`src/rtl/fetch_unit_pkg.sv`:
```
// lc3b_types: shared LC-3b word type plus the fetch sequencer's state
// encoding and program-counter constants.
package lc3b_types;

    typedef logic [15:0] lc3b_word;

    typedef enum logic [1:0] {
        IDLE = 2'd0,
        REQ  = 2'd1,
        DONE = 2'd2
    } fetch_state_t;

    localparam lc3b_word PC_RESET = 16'h0000;
    localparam lc3b_word PC_STEP  = 16'd2;

    // Sequential successor of a fetch address; 16-bit wrap, carry dropped.
    function automatic lc3b_word next_pc(input lc3b_word addr);
        return addr + PC_STEP;
    endfunction

    // Clear bit 0 so a word fetch always targets an even byte address.
    function automatic lc3b_word word_align(input lc3b_word addr);
        return addr & 16'hFFFE;
    endfunction

endpackage

```
`src/rtl/fetch_unit_if.sv`:
```
// fetch_unit_if: instruction-fetch memory port.
//
// Handshake: the master raises mem_read with a stable mem_address and holds
// both unchanged until the slave answers with a single-cycle mem_resp, which
// carries mem_rdata in that same cycle. mem_resp is meaningful only while
// mem_read is high; the master never issues a second read before the first
// completes.
interface fetch_unit_if;
    import lc3b_types::*;

    lc3b_word mem_address;
    logic     mem_read;
    logic     mem_resp;
    lc3b_word mem_rdata;

    modport master (
        output mem_address,
        output mem_read,
        input  mem_resp,
        input  mem_rdata
    );

    modport slave (
        input  mem_address,
        input  mem_read,
        output mem_resp,
        output mem_rdata
    );

endinterface

```
`src/rtl/fetch_unit_pc.sv`:
```
// fetch_pc: architectural program counter. Holds the PC, applies the +2
// step when a fetch completes, and lets control redirects override that
// step for the fetch that is already in flight.
module fetch_pc
    import lc3b_types::*;
(
    input  logic     clk,
    input  logic     reset,
    input  logic     pc_load,     // redirect strobe from control
    input  lc3b_word pc_target,   // redirect target
    input  logic     in_flight,   // fetch FSM is in REQ or DONE
    input  logic     complete,    // memory response accepted this cycle
    input  logic     leave_done,  // FSM returns to IDLE at this edge
    input  lc3b_word fetch_addr,  // address of the fetch in flight
    output lc3b_word pc
);

    // Set by a redirect that lands while a fetch is outstanding; tells the
    // completion path to keep the redirect target instead of stepping.
    logic redirect_pending;

    // PC register: redirect wins over the completion step.
    always_ff @(posedge clk) begin
        if (reset) begin
            pc <= PC_RESET;
        end else if (pc_load) begin
            pc <= pc_target;
        end else if (complete && !redirect_pending) begin
            pc <= next_pc(fetch_addr);
        end
    end

    // Pending-redirect flag: lives only for the duration of one fetch.
    always_ff @(posedge clk) begin
        if (reset || leave_done) begin
            redirect_pending <= 1'b0;
        end else if (pc_load && in_flight) begin
            redirect_pending <= 1'b1;
        end
    end

endmodule

```
`src/rtl/fetch_unit.sv`:
```
// fetch_unit: LC-3b instruction fetch sequencer. Issues one word read at the
// current PC, waits for the memory response, then strobes the fetched word
// into the instruction register for one cycle.
//
// Build option FETCH_ALIGN_CHECK_EN: when defined, a fetch request whose
// effective address is odd is refused with a one-cycle fault pulse (fault
// port present). When undefined, bit 0 of the fetch address is cleared and
// the fetch proceeds.
module fetch_unit
    import lc3b_types::*;
(
    input  logic               clk,
    input  logic               reset,
    input  logic               fetch_req,
    input  logic               pc_load,
    input  lc3b_word           pc_target,
    fetch_unit_if.master       mem,
    output logic               ir_load,
    output lc3b_word           ir_data,
    output lc3b_word           pc_out,
    output logic               busy,
    output fetch_state_t       state_dbg
`ifdef FETCH_ALIGN_CHECK_EN
    ,
    output logic               fault
`endif
);

    fetch_state_t state_q;
    fetch_state_t state_d;
    lc3b_word     fetch_addr;
    lc3b_word     eff_addr;
    lc3b_word     latch_addr;
    logic         start;
    logic         complete;
    logic         refuse;

    // Address a request issued this cycle would use: a same-cycle redirect
    // takes precedence over the current PC.
    always_comb begin
        eff_addr = pc_load ? pc_target : pc_out;
`ifdef FETCH_ALIGN_CHECK_EN
        latch_addr = eff_addr;
        refuse     = eff_addr[0];
`else
        latch_addr = word_align(eff_addr);
        refuse     = 1'b0;
`endif
    end

    // Next-state and strobe decode; fetch_req is only honoured in IDLE and
    // mem_resp only in REQ.
    always_comb begin
        state_d  = state_q;
        start    = 1'b0;
        complete = 1'b0;
        unique case (state_q)
            IDLE: begin
                if (fetch_req && !refuse) begin
                    start   = 1'b1;
                    state_d = REQ;
                end
            end
            REQ: begin
                if (mem.mem_resp) begin
                    complete = 1'b1;
                    state_d  = DONE;
                end
            end
            DONE: begin
                state_d = IDLE;
            end
            default: begin
                state_d = IDLE;
            end
        endcase
    end

    // FSM state register.
    always_ff @(posedge clk) begin
        if (reset) begin
            state_q <= IDLE;
        end else begin
            state_q <= state_d;
        end
    end

    // Fetch address and instruction word capture.
    always_ff @(posedge clk) begin
        if (reset) begin
            fetch_addr <= PC_RESET;
            ir_data    <= 16'h0000;
        end else begin
            if (start) begin
                fetch_addr <= latch_addr;
            end
            if (complete) begin
                ir_data <= mem.mem_rdata;
            end
        end
    end

`ifdef FETCH_ALIGN_CHECK_EN
    // Misaligned request: one-cycle fault pulse, FSM stays in IDLE.
    always_ff @(posedge clk) begin
        if (reset) begin
            fault <= 1'b0;
        end else begin
            fault <= (state_q == IDLE) && fetch_req && refuse;
        end
    end
`endif

    fetch_pc u_pc (
        .clk        (clk),
        .reset      (reset),
        .pc_load    (pc_load),
        .pc_target  (pc_target),
        .in_flight  (state_q != IDLE),
        .complete   (complete),
        .leave_done (state_q == DONE),
        .fetch_addr (fetch_addr),
        .pc         (pc_out)
    );

    // All outputs decode directly from registers, so they are glitch-free
    // and stable for the whole REQ interval.
    assign mem.mem_read    = (state_q == REQ);
    assign mem.mem_address = fetch_addr;
    assign ir_load         = (state_q == DONE);
    assign busy            = (state_q != IDLE);
    assign state_dbg       = state_q;

endmodule

```
`src/flat_wrapper.sv`:
```
// flat-port wrapper written by rule: the top's interface ports become plain ports
module fetch_unit_flat import lc3b_types::*;
  (clk, reset, fetch_req, pc_load, pc_target, ir_load, ir_data, pc_out, busy, state_dbg, mem_mem_address, mem_mem_read, mem_mem_resp, mem_mem_rdata);
  fetch_unit_if mem_i ();
  input  logic clk;
  input  logic reset;
  input  logic fetch_req;
  input  logic pc_load;
  input  lc3b_word pc_target;
  output logic ir_load;
  output lc3b_word ir_data;
  output lc3b_word pc_out;
  output logic busy;
  output fetch_state_t state_dbg;
  output wire logic [$bits(mem_i.mem_address)-1:0] mem_mem_address;
  output wire logic [$bits(mem_i.mem_read)-1:0] mem_mem_read;
  input wire logic [$bits(mem_i.mem_resp)-1:0] mem_mem_resp;
  input wire logic [$bits(mem_i.mem_rdata)-1:0] mem_mem_rdata;
  assign mem_mem_address = mem_i.mem_address;
  assign mem_mem_read = mem_i.mem_read;
  assign mem_i.mem_resp = mem_mem_resp;
  assign mem_i.mem_rdata = mem_mem_rdata;
  fetch_unit u_core (.clk(clk), .reset(reset), .fetch_req(fetch_req), .pc_load(pc_load), .pc_target(pc_target), .mem(mem_i), .ir_load(ir_load), .ir_data(ir_data), .pc_out(pc_out), .busy(busy), .state_dbg(state_dbg));
endmodule
```
`config.mk`:
```
export PLATFORM = ihp-sg13g2
export DESIGN_NAME = fetch_unit_flat
export DESIGN_NICKNAME = d
export VERILOG_FILES = /design/src/rtl/fetch_unit_pkg.sv /design/src/rtl/fetch_unit_if.sv /design/src/rtl/fetch_unit_pc.sv /design/src/rtl/fetch_unit.sv /design/src/flat_wrapper.sv
export SDC_FILE = /design/constraint.sdc
export NUM_CORES = 1
export LEC_CHECK = 0
export ABC_AREA = 1
export BUFFER_PORTS_ARGS = -buffer_cell sg13g2_buf_2
export CAP_MARGIN = 20
export CORE_MARGIN = 24
export CORE_UTILIZATION = 48
export DETAILED_ROUTE_END_ITERATION = 7
export HOLD_SLACK_MARGIN = 0.02
export PLACE_DENSITY = 0.78
export SLEW_MARGIN = 20
export SYNTH_ARGS = -nofsm -noshare
export SYNTH_HDL_FRONTEND = slang
export SYNTH_SLANG_ARGS = --single-unit
```
`constraint.sdc`:
```
create_clock -name clk -period 1.5 [get_ports clk]
set_input_delay 0 -clock clk [delete_from_list [all_inputs] [get_ports clk]]
set_output_delay 0 -clock clk [all_outputs]
set_load 0.03 [all_outputs]
```
After elaboration in Yosys (flattened, before gate mapping)
Index checks and enable logic that the tools add are counted.
{ "classes": {"addsub": 1, "mul": 0, "n_div": 0, "order_cmp": 0, "eq_ne": 4, "shift": 0, "muxes": 10, "n_bitwise": 0, "n_reduce_logical": 8} }
{ "op_table": {"columns": ["operator", "n"], "rows": [
  ["2-to-1 mux 16 bit", 3],
  ["adder 16 x 2 -> 16 bit, second input constant", 1],
  ["2-to-1 mux 1 bit", 4],
  ["2-to-1 mux 2 bit", 2],
  ["one-hot mux 2 bit (2 select lines)", 1],
  ["nonzero test 2 bit", 2],
  ["equality test 2 x 1 -> 1 bit, second input constant", 1],
  ["equality test 2 bit, second input constant", 1],
  ["logical AND 1 bit", 2],
  ["logical NOT 2 bit", 1],
  ["!= test 2 x 1 -> 1 bit, second input constant", 1],
  ["!= test 2 bit, second input constant", 1],
  ["AND reduction 2 bit", 1],
  ["logical NOT 1 bit", 1],
  ["logical OR 1 bit", 1]
]} }
{ "totals": {"ff_bits": 50, "latch_bits": 0, "mem_bits_rw": 0, "mem_bits_ro": 0, "input_bits": 37, "out_inout_bits": 53, "elab_cells": 28, "mem_count": 0} }

Logic depth before layout (Yosys ltp)
Gate-level depths: netlist of run 1.
{ "depth": {"word_depth": 5, "mapped_depth": 10, "ltp_nobuf": 10} }

Modules after synthesis
A second synthesis of run 1 with hierarchy kept.
{ "hier_totals": {"hier_cells": 384, "hier_area_um2": 5186.9} }
{ "by_module_without_submodules": {"columns": ["mod", "n_inst", "cells_per_inst", "area_per_inst_um2", "seq_area_each_um2"], "rows": [
  ["fetch_unit", 1, 261, 3374.8, 1616.6],
  ["fetch_pc", 1, 123, 1812.1, 832.8]
]} }

Worst setup path after synthesis of run 1
No wires, ideal clock.
{ "synth_timing": {"path_type": "flip-flop to flip-flop", "startpoint": "register u_core.fetch_addr[1], in the netlist u_core.mem.mem_address[1]", "endpoint": "register u_core.u_pc.pc[15]", "setup_ns": 0.123, "t_arrival_ns": 1.339, "required_time_ns": 1.377, "setup_slack_ns": 0.038, "path_stages_with_launch": 11, "n_path_buf": 0, "period_less_slack_ns": 1.462, "cell_sequence": "dfrbpq_1 > nand2_2 > nor3_2 > nand4_1 > nor3_2 > nand3_1 > nor3_2 > nand2_2 > nand2_1 > nand3_1 > a21oi_1"} }
{ "synth_between": {"elab_chain_cells": 3} }
{ "synth_lines": {"columns": ["item", "line", "rtl"], "rows": [
  ["start: declaration", "fetch_unit.sv:31", "lc3b_word fetch_addr;"],
  ["start signal: assignment", "fetch_unit.sv:95", "fetch_addr <= latch_addr;"],
  ["adder 16 x 2 -> 16 bit", "fetch_unit_pkg.sv:18", "return addr + PC_STEP;"],
  ["2-to-1 mux 16 bit", "fetch_unit_pc.sv:28", "end else if (complete && !redirect_pending) begin"],
  ["2-to-1 mux 16 bit", "fetch_unit_pc.sv:26", "end else if (pc_load) begin"],
  ["end signal: assignment", "fetch_unit_pc.sv:27", "pc <= pc_target;"],
  ["end signal: assignment", "fetch_unit_pc.sv:29", "pc <= next_pc(fetch_addr);"],
  ["end: declaration", "fetch_unit_pc.sv:15", "output lc3b_word pc"]
]} }
No other way between the ends. The select of a mux whose other input is x is not followed.
A chain may end at the register's enable or synchronous reset.

Worst setup path after layout of run 1
{ "layout_timing": {"startpoint": "register u_core.fetch_addr[2], in the netlist u_core.mem.mem_address[2]", "endpoint": "register u_core.u_pc.pc[15]"} }
The elaborated chain is that of the path after synthesis.

==> metrics list, run 1 <==
- The run finished with clean final reports.
- Remaining max-slew budget at the tightest pin: 91.5%
- Net switching is 20.4% of the power.
* Gate count of the mapped netlist: 291
- At the later pin of the worst-skew pair, clock insertion delay measures 0.23 ns.
- Worst R2R Setup Slack: 0.03 ns
- Total track usage: 6.96%
* Post-route fraction of the period consumed by the critical path: 98.3%
- The design draws 2.93 mW.
- Total core area: 8750 sq um
- Type of origin of the critical path: register
- Drt wl/cell: 22.3 um
* RSZ-0062 raised after global routing: true
- Via density per instance: 5.16
- Yosys Warn Count: 1
- Summed over all layers, the global routing overflow is 0.
- The number of failing hold endpoints at the final stage is 0.
- In the routed design, unresolved DRC markers number 0.
- Net Switching: 0.598 mW
- Per report_power, the combinational group accounts for 15.4% of the total.
* Total power density per cell area: 453 nW/um^2
- Max-slew violations: 0
- For this run, the top clock speed supported by timing is 0.678 GHz.
* P_leak: 182 nW
- After floorplanning, the core was divided into 24 placement rows.
- Max-cap violations in this run came to 0.
* Total Nets Final: 526
- Number of buffers added by the clock tree synthesis step: 9
* Final critical path time including I/O delays and setup: 1.47 ns
- The mapped netlist covers 4480 sq um.
- Placed wire-length estimate after detailed placement: 8420 um
* Part of the total power dissipated in the clock network: 17.8%
- Die span in y: 145 um
- Entering global routing, the biggest net connects 9 pins.
* CP max FO: 4
- For the final database, setup skew stands at 0.00376 ns.
* Number of buffer cells added on primary ports: 88
- Sequential cells account for 66.7% of the total power.
- For this block, the initial DRC count from the detailed router was 208.
- Routability-driven placement finished with a final weighted congestion of 0.524.
- At the pin with the least slew margin, the transition time is 0.212 ns.
- Initial DRT Pass Iterations: 4
- Sequential elements use 54.7% of the synthesized area.
- Antenna-violating nets left: 0
* Sum of negative setup slack: 0 ns
- The initial utilization of the core area, before any placement, comes to 51.1%.
- The worst path meets setup with 0.0261 ns of slack.
- Nature of the critical path endpoint: register
- Final number of setup-violating endpoints: 0
* Number of tap instances: 0
* Required time of the worst setup path: 1.60 ns
- Final hold analysis gives a worst-case slack of 0.0391 ns.
- Averaged over all synthesized cells, the footprint is 15.4 sq um.
- In this run the horizontal extent of the chip is 145 um.
- Global-route wire length before repair: 16500 um
- During I/O placement, the number of pins put on the boundary was 90.
* Clock tree from TritonCTS: done
- Clk buf depth: 2
- The H-tree was split into 3 levels.
* Register bit total from synthesis: 50
* Worst setup path category: register to register
- The internal power of the cells totals 2.33 mW.
* Number of antenna violations at the first check in global routing: 0
- The area growth from synthesis to layout is 44.4%.
- Share of final-layout standard cells stronger than drive strength 1: 22.7%
- Overall die area: 20900 sq um
- At the worst endpoint, the arrival time is 1.58 ns.
- Root cell of the clock tree: sg13g2_buf_4
- For this design, the sink count on the clock tree is 50.
- Distinct cells, synth: 23
- The routed design has 11000 um of wire.
* Kind of path behind the tightest hold check: input pin to register
- The repair_antennas step left the layout with diodes totalling 0.
* Number of vias after detailed routing: 2542
- The worst-case IR drop observed on VDD is 0.00484 V.
- Number of global-route vias before repair: 2539
- CTS clock-pin slew for the worst setup and hold paths: 0.05 ns
* Pins over their fanout limit: 0
* Setup slack at placement: 0.114 ns
-- worst paths after layout --
path,from,endpoint,cells after the start
worst min register to register,u_core.ir_data[6],u_core.ir_data[6],2
worst max register to register,u_core.mem.mem_address[2],u_core.u_pc.pc[15],11
worst max-delay path,u_core.mem.mem_address[2],u_core.u_pc.pc[15],11
worst min-delay path,pc_target[13],u_core.mem.mem_address[13],5
-- layer usage --
metal	GRT usage, %	wire, um
Metal2	18.8	6040
Metal3	10.1	4460
Metal4	0	473
Metal5	0	6
-- power groups by stage --
stage	Sequential (mW)	Combinational, mW	Clock [mW]
after global placement	1.97	0.391	0
final	1.95	0.452	0.522
after floorplan	2.05	0.157	0
after detailed placement	1.97	0.394	0
after CTS	1.95	0.447	0.544
after global routing	1.96	0.494	0.598
-- worst max-delay path: stages (launching register included) --
cell and delay (ns):
sg13g2_dfrbpq_2 0.21, sg13g2_nand2_2 0.08, sg13g2_nor3_2 0.14, sg13g2_nand4_1 0.11, sg13g2_buf_2 0.11, sg13g2_nor3_2 0.10
sg13g2_nand3_1 0.14, sg13g2_nor3_2 0.18, sg13g2_nand2_2 0.11, sg13g2_nand2_2 0.04, sg13g2_nand3_1 0.06, sg13g2_a21oi_1 0.07
-- cells in the mapped netlist --
master	n	area, sq um
sg13g2_nor3_1	2	18.1
sg13g2_a21oi_1	59	535
sg13g2_tielo	1	7.26
sg13g2_nor2_1	14	102
sg13g2_tiehi	1	7.26
sg13g2_nand3b_1	2	25.4
sg13g2_dfrbpq_1	50	2450
sg13g2_or2_1	1	9.07
sg13g2_o21ai_1	42	381
sg13g2_nor2b_1	11	99.8
sg13g2_nor2_2	1	10.9
sg13g2_buf_1	15	109
sg13g2_nand2b_1	4	36.3
sg13g2_nand4_1	1	10.9
sg13g2_nand2_2	2	21.8
sg13g2_xnor2_1	1	14.5
sg13g2_nor3_2	3	49.0
sg13g2_nand3_1	9	81.6
sg13g2_inv_1	40	218
sg13g2_nand2_1	17	123
sg13g2_a22oi_1	11	119
sg13g2_a221oi_1	2	29.0
sg13g2_buf_2	2	18.1
-- cell type report --
cell class / instances / area [sq um]
clock inverters: 6 / 32.7
clock buffers: 9 / 131
multi-input cells: 182 / 1680
fillers: 416 / 2290
repair buffers: 155 / 1580
tie cells: 51 / 370
flip-flops and latches: 50 / 2460
inverters: 40 / 218
-- registers in the layout (all words and copies together) (netlist names) --
| signal | flops |
|---|---|
| u_core.ir_data | 16 |
| u_core.mem.mem_address | 15 |
| u_core.u_pc.redirect_pending | 1 |
| u_core.u_pc.pc | 16 |
| u_core.state_dbg | 2 |
-- layout by cell type, fill, tap and decap left out --
| cell type | count |
|---|---|
| sg13g2_a21oi_1 | 59 |
| sg13g2_a221oi_1 | 2 |
| sg13g2_a22oi_1 | 11 |
| sg13g2_buf_1 | 33 |
| sg13g2_buf_2 | 90 |
| sg13g2_buf_4 | 9 |
| sg13g2_dfrbpq_1 | 46 |
| sg13g2_dfrbpq_2 | 4 |
| sg13g2_dlygate4sd3_1 | 32 |
| sg13g2_inv_1 | 46 |
| sg13g2_nand2_1 | 16 |
| sg13g2_nand2_2 | 3 |
| sg13g2_nand2b_1 | 4 |
| sg13g2_nand3_1 | 9 |
| sg13g2_nand3b_1 | 2 |
| sg13g2_nand4_1 | 1 |
| sg13g2_nor2_1 | 12 |
| sg13g2_nor2_2 | 3 |
| sg13g2_nor2b_1 | 11 |
| sg13g2_nor3_1 | 2 |
| sg13g2_nor3_2 | 3 |
| sg13g2_o21ai_1 | 42 |
| sg13g2_or2_1 | 1 |
| sg13g2_tiehi | 50 |
| sg13g2_tielo | 1 |
| sg13g2_xnor2_1 | 1 |
-- per-stage QoR --
step                      utilization (%)  cells  cell area [sq um]
after floorplan                         -    340               4830
after global placement               65.3    440               5710
after detailed placement             65.3    440               5710
after CTS                            73.1    487               6400
after global routing                 73.9    493               6460
final                                73.9    493               6460
-- cells by family after synthesis --
| logic type | Yosys count | share of synthesized area [%] |
|---|---|---|
| AOI/OAI and AO/OA | 114 | 23.8 |
| xor gates and xnor gates | 1 | 0.324 |
| buffers and inverters | 57 | 7.70 |
| DFF | 50 | 54.7 |
| other | 2 | 0.324 |
| and+or+nand+nor | 67 | 13.1 |
-- repair_timing --
action	4_1_cts	5_1_grt
setup endpoints to repair	0	5
hold endpoints to repair	40	0
hold buffers	32	0
setup buffers	0	6
resized for setup	0	8
(Power assumes the default switching activity.)
==> run 2, diff against run 1 <==
--- a/config.mk
+++ b/config.mk
@@ -9,10 +9,11 @@
 export BUFFER_PORTS_ARGS = -buffer_cell sg13g2_buf_2
 export CAP_MARGIN = 20
 export CORE_MARGIN = 24
-export CORE_UTILIZATION = 48
+export CORE_UTILIZATION = 51
 export DETAILED_ROUTE_END_ITERATION = 7
 export HOLD_SLACK_MARGIN = 0.02
-export PLACE_DENSITY = 0.78
+export PLACE_DENSITY = 0.82
+export SKIP_LAST_GASP = 1
 export SLEW_MARGIN = 20
 export SYNTH_ARGS = -nofsm -noshare
 export SYNTH_HDL_FRONTEND = slang
==> run 2 against run 1 <==
Utilization is 2.1 points higher. Clock skew is 0.0032 ns higher. Via count is 6.7% higher. Worst setup slack better by 0.067 ns. Non-clock buffer count is 1 higher. Critical path depth is 1 lower. Sequential share of layout area is 0.075 points higher. Final area is 0.20% lower. Register-to-register slack better by 0.07 ns. Clock power is 3% higher. Highest routed layer is now Metal4.
==> metrics list, run 2 (same netlist as run 1, synthesis figures left out) <==
* Number of antenna violations at the first check in global routing: 0 (unchanged)
* Post-route worst hold slack: 0.0415 ns (was 0.0391 ns)
- The count of final max-slew check failures is 0 (unchanged).
- Share of final-layout standard cells stronger than drive strength 1: 22.1% (was 22.7%)
* Remaining max-slew budget at the tightest pin: 85.5% (was 91.5%)
* Post-detailed-placement cell area: 5710 sq um (about the same)
- The nature of the critical path endpoint was a register (unchanged).
- Cell type with the highest occurrence count on the critical path: sg13g2_nor3_2
- Critical path launch point: u_core.mem.mem_address[1] (was u_core.mem.mem_address[2])
* Global-route wire length before repair: 18000 um (was 16500 um)
- CTS clock-pin slew for the worst setup and hold paths: 0.05 ns (about the same)
* Gate family responsible for the most delay along the worst path: simple AND/OR/NAND/NOR gates (unchanged)
- RSZ-0062 raised after global routing: true (unchanged).
* Delay of the slowest critical-path stage: 0.21 ns (about the same)
- The area growth from synthesis to layout is 44.1% (was 44.4%).
- Antenna-violating nets left: 0 (unchanged)
- Placed wire-length estimate after detailed placement: 8920 um (was 8420 um)
- Count of clock tree sinks: 50 (unchanged)
- The count of buffers from port buffering is 88 (unchanged).
- The number of failing hold endpoints at the final stage came to 0 (unchanged).
- The part of the cycle the worst path needs came to 93.8% (was 98.3%).
- Worst R2R Setup Slack: 0.09 ns (was 0.03 ns)
- Max-cap violations: 0 (unchanged)
- The final estimated routing congestion in global placement was 0.594 (was 0.524).
* Routed length on Metal2: 6350 um (was 6040 um)
- The post-layout instance area is 6450 sq um (was 6460 sq um).
- Drt wl/cell: 24.7 um (was 22.3 um)
- Clock tree from TritonCTS: done (unchanged)
- Number of vias after detailed routing: 2713 (was 2542)
- Number of filler instances in the final layout: 368 (was 416)
* Required time of the worst setup path: 1.61 ns (was 1.60 ns)
* Data arrival, critical path: 1.52 ns (was 1.58 ns)
- Top library cells by usage in the layout, fill and taps aside: sg13g2_buf_2, sg13g2_a21oi_1, sg13g2_tiehi, sg13g2_dfrbpq_1, sg13g2_inv_1 (was sg13g2_buf_2, sg13g2_a21oi_1, sg13g2_tiehi, sg13g2_inv_1, sg13g2_dfrbpq_1)
- The class of the tightest hold or removal check is input pin to register (unchanged).
- Achievable frequency: 0.711 GHz (was 0.678 GHz)
- The die boundary width came to 142 um (was 145 um).
- Most common library cell in the layout ignoring fill and taps: sg13g2_buf_2 (unchanged)
- Pins over their fanout limit: 0 (unchanged)
* Remaining global-route overflow: 0 (unchanged)
- Overall die area: 20100 sq um (was 20900 sq um)
- The total track usage is 8.27% (was 6.96%).
* Total Nets Final: 527 (was 526)
- Worst setup path category: register to register (unchanged)
* Pin count of the biggest net entering global routing: 9 (unchanged)
* Final critical path time including I/O delays and setup: 1.41 ns (was 1.47 ns)
* Initial DRT Pass Iterations: 4 (unchanged)
- The library cell used as clock root buffer was sg13g2_buf_4 (unchanged).
* Worst voltage drop across the vdd grid: 0.00476 V (was 0.00484 V)
- The summed negative setup slack over all endpoints is 0 ns (unchanged).
- The total number of placement rows was 24 (unchanged).
- Pin slew with the least headroom to its limit: 0.364 ns (was 0.212 ns)
- The via count of the first global-routing pass is 2664 (was 2539).
* IO Pins: 90 (unchanged)
- Starting utilization of the core area: 52.7% (was 51.1%)
- The post-detailed-routing wire length is 12200 um (was 11000 um).
- The total CTS buffers was 9 (unchanged).
* DRC violation count after routing: 0 (unchanged)
- The Metal3 wirelength from detailed routing came to 5120 um (was 4460 um).
- The ratio of total power to cell area was 458 nW/um^2 (was 453 nW/um^2).
- Sum of Metal4 wire segment lengths after detailed routing: 751 um (was 473 um)
* Number of tap instances: 0 (unchanged)
- Via density per instance: 5.49 (was 5.16)
* Critical path buffer and inverter count: 0 (was 1)
* P_leak: 172 nW (was 182 nW)
- Startpoint of the worst hold path: pc_target[13] (unchanged)
- CP max FO: 4 (unchanged)
* Outcome: complete, no violations (unchanged)
* Diode count: 0 (unchanged)
* Number of standard cells in the layout, taps in and fillers out: 494 (was 493)
* Cell with the largest stage delay on the worst path: sg13g2_dfrbpq_2 (unchanged)
* Final number of setup-violating endpoints: 0 (unchanged)
- The placed cell count is 439 (was 440).
* Type of origin of the critical path: register (unchanged)
- Count of H-tree levels built during CTS: 3 (unchanged)
- Clk buf depth: 2 (unchanged)
- The die outline height was 142 um (was 145 um).
- Series of cell instances along the critical path: nand2_2, nor3_2, nand4_1, nor3_2, nand3_1, nor3_2, nand2_2, nand2_1, nand3_1, a21oi_1 (was nand2_2, nor3_2, nand4_1, buf_2, nor3_2, nand3_1, nor3_2, nand2_2, nand2_2, nand3_1, a21oi_1).
- The pre-CTS setup slack was 0.0942 ns (was 0.114 ns).
- The worst path setup slack after routing came to 0.0932 ns (was 0.0261 ns).
* Clock Latency Late Sink: 0.23 ns (about the same)
- Reg-to-reg critical path startpoint: u_core.mem.mem_address[1] (was u_core.mem.mem_address[2])
- Detailed Route Iter0 Violations: 244 (was 208)
- Clock skew after layout: 0.00697 ns (was 0.00376 ns)
- Total core area: 8490 sq um (was 8750 sq um)
==> run 2: cell types whose count changed in the layout (fill, tap and decap cells not counted), sizes merged <==
cell         before  now
dlygate4sd3      32   31
buf             132  134
==> run 2: worst reg2reg max path: stages, from the launching register on <==
cell	delay, ns
sg13g2_dfrbpq_2	0.21
sg13g2_nand2_2	0.07
sg13g2_nor3_2	0.11
sg13g2_nand4_1	0.18
sg13g2_nor3_2	0.14
sg13g2_nand3_1	0.13
sg13g2_nor3_2	0.17
sg13g2_nand2_2	0.07
sg13g2_nand2_1	0.04
sg13g2_nand3_1	0.07
sg13g2_a21oi_1	0.07
==> run 2: path summary, 6_finish.rpt <==
path                                     end  depth (start not counted)
setup / recovery          u_core.u_pc.pc[15]                         10
hold / removal    u_core.mem.mem_address[13]                          5
setup reg to reg          u_core.u_pc.pc[15]                         10
hold reg to reg            u_core.ir_data[3]                          2
==> run 2: per-stage QoR <==
stage               utilization [%]  total power, mW
floorplan                         -             2.20
global placement               67.2             2.36
detailed placement             67.2             2.37
CTS                            75.1             2.95
global route                   76.0             3.07
finish                         76.0             2.95
==> run 2: cell type report <==
type                    count  area [sq um]  share of cell area [%]
tie cells                  51           370                    5.74
inverters                  40           220                    3.40
repair buffers            156          1570                    24.4
clock inverters             6          32.7                   0.506
multi-input cells         182          1670                    25.8
clock buffers               9           131                    2.02
flip-flops and latches     50          2460                    38.1
==> run 2: power by group <==
group | total (mW) | internal [mW] | switching [mW]
logic | 0.463 | 0.184 | 0.279
registers | 1.95 | 1.91 | 0.0432
clock network | 0.539 | 0.234 | 0.305
==> run 2: what timing repair did <==
item / in CTS / in global routing
hold endpoints to repair: 39 / 0
setup buffers: 0 / 9
hold buffers: 31 / 0
setup endpoints to repair: 0 / 7
gates resized for setup: 0 / 6
==> run 2: metal layers <==
layer / track usage [%] / vias up / share of wire, %
Metal5: 0 / - / 0
Metal4: 0.398 / 0 / 6.1
Metal3: 12.2 / 107 / 42
Metal2: 21.6 / 1227 / 52
Metal1: - / 1379 / -
==> run 3, diff against run 2 <==
--- a/config.mk
+++ b/config.mk
@@ -5,14 +5,13 @@
 export SDC_FILE = /design/constraint.sdc
 export NUM_CORES = 1
 export LEC_CHECK = 0
-export ABC_AREA = 1
 export BUFFER_PORTS_ARGS = -buffer_cell sg13g2_buf_2
 export CAP_MARGIN = 20
 export CORE_MARGIN = 24
-export CORE_UTILIZATION = 51
+export CORE_UTILIZATION = 52
 export DETAILED_ROUTE_END_ITERATION = 7
-export HOLD_SLACK_MARGIN = 0.02
-export PLACE_DENSITY = 0.82
+export HOLD_SLACK_MARGIN = 0.08
+export PLACE_DENSITY = 0.83
 export SKIP_LAST_GASP = 1
 export SLEW_MARGIN = 20
 export SYNTH_ARGS = -nofsm -noshare
==> run 3 against run 2 <==
Utilization increased by 1.7 points. Synthesized cell count increased by 3.4%. Fmax increased by 4.0%. Combinational power decreased by 13%. Count of clock-buffer cells in the layout unchanged. Sequential cell count unchanged. Total power decreased by 3.9%. Clock skew decreased by 0.0040 ns. Sequential power decreased by 2%.
==> metrics list, run 3 <==
- Outcome: complete, no violations (unchanged)
- The count of H-tree levels built during CTS was 3 (unchanged).
* Library cell with the highest instance count after synthesis: sg13g2_a21oi_1 (unchanged)
* Max-cap violations: 0 (unchanged)
- The worst clock skew on the final layout came to 0.00293 ns (was 0.00697 ns).
- The wire length on Metal2 is 6620 um (was 6350 um).
* Comb power frac: 14.2% (was 15.7%)
- The maximum clock insertion buffer count was 2 (unchanged).
- Share of final-layout standard cells stronger than drive strength 1: 20.0% (was 22.1%)
* Number of tap instances: 0 (unchanged)
- The max-fanout violation count came to 0 (unchanged).
- The clock transition at the register clock pins on the worst setup and hold paths after CTS was 0.05 ns (about the same).
- The first-pass GRT wire length was 18600 um (was 18000 um).
- The final critical path time including I/O delays and setup came to 1.35 ns (was 1.41 ns).
- Pin count of the biggest net entering global routing: 9 (unchanged)
- Finished layout cell area: 6670 sq um (was 6450 sq um)
* Placed wire-length estimate after detailed placement: 8680 um (was 8920 um)
- The ratio of total power to cell area was 426 nW/um^2 (was 458 nW/um^2).
* Reg2Reg Capture Point: u_core.mem.mem_address[10] (was u_core.u_pc.pc[15])
- Final number of setup-violating endpoints: 0 (unchanged)
- Data arrival, critical path: 1.47 ns (was 1.52 ns)
- The detailed-route vias per instance was 5.40 (was 5.49).
* Gate count of the mapped netlist: 301 (was 291)
- The count of final max-slew check failures is 0 (unchanged).
- Initial DRT Pass Iterations: 4 (unchanged)
- The final estimated routing congestion in global placement came to 0.551 (was 0.594).
- Net switching fraction of the power: 19.5% (was 21.2%)
- RSZ-0062 raised after global routing: false (was true).
- Required time of the worst setup path: 1.61 ns (about the same)
- The type of the setup path with the least slack is register to register (unchanged).
* Yosys Warn Count: 1 (unchanged)
- The clock tree from TritonCTS was done (unchanged).
- Top cells by instance count after synthesis: sg13g2_a21oi_1, sg13g2_dfrbpq_1, sg13g2_nand2_1 (was sg13g2_a21oi_1, sg13g2_dfrbpq_1, sg13g2_o21ai_1).
- Type of origin of the critical path: register (unchanged)
- Detailed Route WL: 12000 um (was 12200 um)
* Top library cells by usage in the layout, fill and taps aside: sg13g2_buf_2, sg13g2_a21oi_1, sg13g2_dfrbpq_1, sg13g2_tiehi, sg13g2_nand2_1 (was sg13g2_buf_2, sg13g2_a21oi_1, sg13g2_tiehi, sg13g2_dfrbpq_1, sg13g2_inv_1)
* IO Pins: 90 (unchanged)
- Number of standard cells in the layout, taps in and fillers out: 499 (was 494)
- The proportion of power drawn by the clock network came to 18.6% (was 18.2%).
- The initial standard-cell utilization of the core is 54.5% (was 52.7%).
* Clock Latency Late Sink: 0.23 ns (about the same)
* Number of cell rows: 24 (unchanged)
* Achievable frequency: 0.739 GHz (was 0.711 GHz)
- The final routed wire length divided by cell count is 24.1 um (was 24.7 um).
* Part of the Yosys area used for sequential elements: 52.4% (was 54.7%)
- The distinct cell type count of the synthesized netlist was 27 (was 23).
- The cell taking the most area after synthesis is sg13g2_dfrbpq_1 (unchanged).
- The antenna diode count was 0 (unchanged).
- The global route total overflow is 0 (unchanged).
* Total core area: 8580 sq um (was 8490 sq um)
* Antenna-violating nets left: 0 (unchanged)
* P_leak: 161 nW (was 172 nW)
- Critical path launch point: u_core.state_dbg[1] (was u_core.mem.mem_address[1])
* Kind of path behind the tightest hold check: input pin to register (unchanged)
* Termination of the worst setup path: u_core.mem.mem_address[10] (was u_core.u_pc.pc[15])
- The prevailing post-synth register cell is sg13g2_dfrbpq_1 (unchanged).
- Internal cell power: 2.29 mW (was 2.33 mW)
- Root cell of the clock tree: sg13g2_buf_4 (unchanged)
* Delay of the slowest critical-path stage: 0.37 ns (was 0.21 ns)
- Hold buffers post-CTS: 37 (was 31)
* Number of buffers added by the clock tree synthesis step: 9 (unchanged)
- The initial antenna violation count is 0 (unchanged).
* Width of the chip: 143 um (was 142 um)
- The slew at the pin closest to its max-slew limit came to 0.292 ns (was 0.364 ns).
* DRC violation count after routing: 0 (unchanged)
- The detailed-routed wire length on Metal4 was 382 um (was 751 um).
* Register bit total from synthesis: 50 (unchanged)
- The summed negative setup slack over all endpoints was 0 ns (unchanged).
* Share of the synthesized area in the top cell type: 52.4% (was 54.7%)
* Cell with the largest stage delay on the worst path: sg13g2_dlygate4sd3_1 (was sg13g2_dfrbpq_2)
* CP max FO: 8 (was 4)
- Net Switching: 0.553 mW (was 0.627 mW)
* Count of clock tree sinks: 50 (unchanged)
- Total Nets Final: 532 (was 527)
- Worst voltage drop across the vdd grid: 0.00366 V (was 0.00476 V)
- Remaining max-slew budget at the tightest pin: 88.4% (was 85.5%)
- Number of global-route vias before repair: 2713 (was 2664)
* Post-CTS Setup Repair Bufs: 0 (unchanged)
- Overall die area: 20400 sq um (was 20100 sq um)
- The number of gates given a new drive strength after cts came to 0 (unchanged).
- Total track usage: 8.37% (was 8.27%)
- The part of the cycle the worst path needs came to 90.2% (was 93.8%).
- Top cells by area in the synthesized netlist: sg13g2_dfrbpq_1, sg13g2_a21oi_1, sg13g2_nand2_1 (was sg13g2_dfrbpq_1, sg13g2_a21oi_1, sg13g2_o21ai_1)
* Detailed Route Iter0 Violations: 229 (was 244)
- The via count was 2697 (was 2713).
- The number of failing hold endpoints at the final stage is 0 (unchanged).
* Series of cell instances along the critical path: or2_1, or2_1, buf_1, nor2_1, a21oi_1, nor2_1, dlygate4sd3_1 (was nand2_2, nor3_2, nand4_1, nor3_2, nand3_1, nor3_2, nand2_2, nand2_1, nand3_1, a21oi_1)
- Sequential Power Share: 67.2% (was 66.1%)
- Worst R2R Setup Slack: 0.15 ns (was 0.09 ns)
* Signed area change from the synthesized netlist to the final layout: 42.5% (was 44.1%)
- Number of buffer cells added on primary ports: 88 (unchanged)
* Nature of the critical path endpoint: register (unchanged)
- Post-detailed-placement cell area: 5900 sq um (was 5710 sq um)
- Reg-to-reg critical path startpoint: u_core.state_dbg[1] (was u_core.mem.mem_address[1])
- The most common library cell in the layout ignoring fill and taps is sg13g2_buf_2 (unchanged).
- The post-synth design cell area came to 4680 sq um (was 4480 sq um).
- The placed cell count is 447 (was 439).
- The post-route core utilization is 77.7% (was 76.0%).
- Die span in y: 143 um (was 142 um)
* Metal3 WL: 4990 um (was 5120 um)
- Syn Area/Cell: 15.5 sq um (was 15.4 sq um)
- Reg2reg path depth: 7 (was 10)
-- run 3: changes by cell type after synthesis, moves of 4 or more --
cell,delta
sg13g2_or2_1,+5
sg13g2_o21ai_1,-35
sg13g2_nand3_1,-4
sg13g2_mux2_1,+4
sg13g2_xor2_1,+7
sg13g2_xnor2_1,+4
sg13g2_nand2_1,+32
sg13g2_inv_1,-34
sg13g2_buf_1,+6
sg13g2_nand2b_1,+12
sg13g2_nor2_1,+15
-- run 3: through the flow --
stage	setup slack (ns)	power (mW)	hold WS, ns
floorplan	0.0384	2.13	0.106
global placement	0.221	2.26	0.170
detailed placement	0.194	2.27	0.173
CTS	0.138	2.85	0.155
global route	0.00328	2.95	0.165
finish	0.148	2.84	0.134
-- run 3: worst min-delay path by stage --
stage	from	endpoint	slack (ns)	depth (start not counted)
after floorplan	mem_mem_rdata[0]	u_core.ir_data[0]	0.11	2
after global placement	mem_mem_rdata[12]	u_core.ir_data[12]	0.17	3
after detailed placement	mem_mem_rdata[2]	u_core.ir_data[2]	0.17	3
after CTS	fetch_req	u_core.state_dbg[0]	0.16	4
after global routing	fetch_req	u_core.state_dbg[0]	0.16	4
final	fetch_req	u_core.state_dbg[0]	0.13	4
-- run 3: area by class of cell --
type	count	area [sq um]
Clock inverter	6	32.7
Inverter	6	32.7
Clock buffer	9	131
Timing Repair Buffer	155	1620
Multi-Input combinational cell	222	2030
Fill cell	391	1910
Tie cell	51	370
Sequential cell	50	2450
-- run 3: worst max-delay path, delay by kind of cell (launching register included) --
family                 cells  cell delay (ns)
AND/OR/NAND/NOR            4             0.46
AO/OA/AOI/OAI              1             0.04
buffers and inverters      2             0.54
flip-flops                 1             0.20
-- run 3: cells by family (layout without fill, tap and decap cells) --
group / count (synthesis) / after routing / share of synthesized area, %
and+or+nand+nor: 129 / 129 / 22.6
AOI/OAI and AO/OA: 77 / 77 / 15.5
DFF: 50 / 50 / 52.4
buffers and inverters: 27 / 176 / 3.96
xor gates and xnor gates: 12 / 12 / 3.72
muxes: 4 / 4 / 1.55
other: 2 / 51 / 0.310
-- run 3: power by group through the flow --
stage,clock network (mW),registers (mW),logic (mW)
6_report,0.528,1.91,0.405
2_1_floorplan,0,1.98,0.150
3_5_place_dp,0,1.93,0.336
3_3_place_gp,0,1.93,0.328
4_1_cts,0.547,1.91,0.395
5_1_grt,0.603,1.91,0.440
-- run 3: routing by layer --
layer,part of all wire (%),vias up,track usage (%)
Metal5,0.31,-,0
Metal4,3.2,2,0
Metal1,-,1385,-
Metal3,41,68,11.9
Metal2,55,1242,22.9
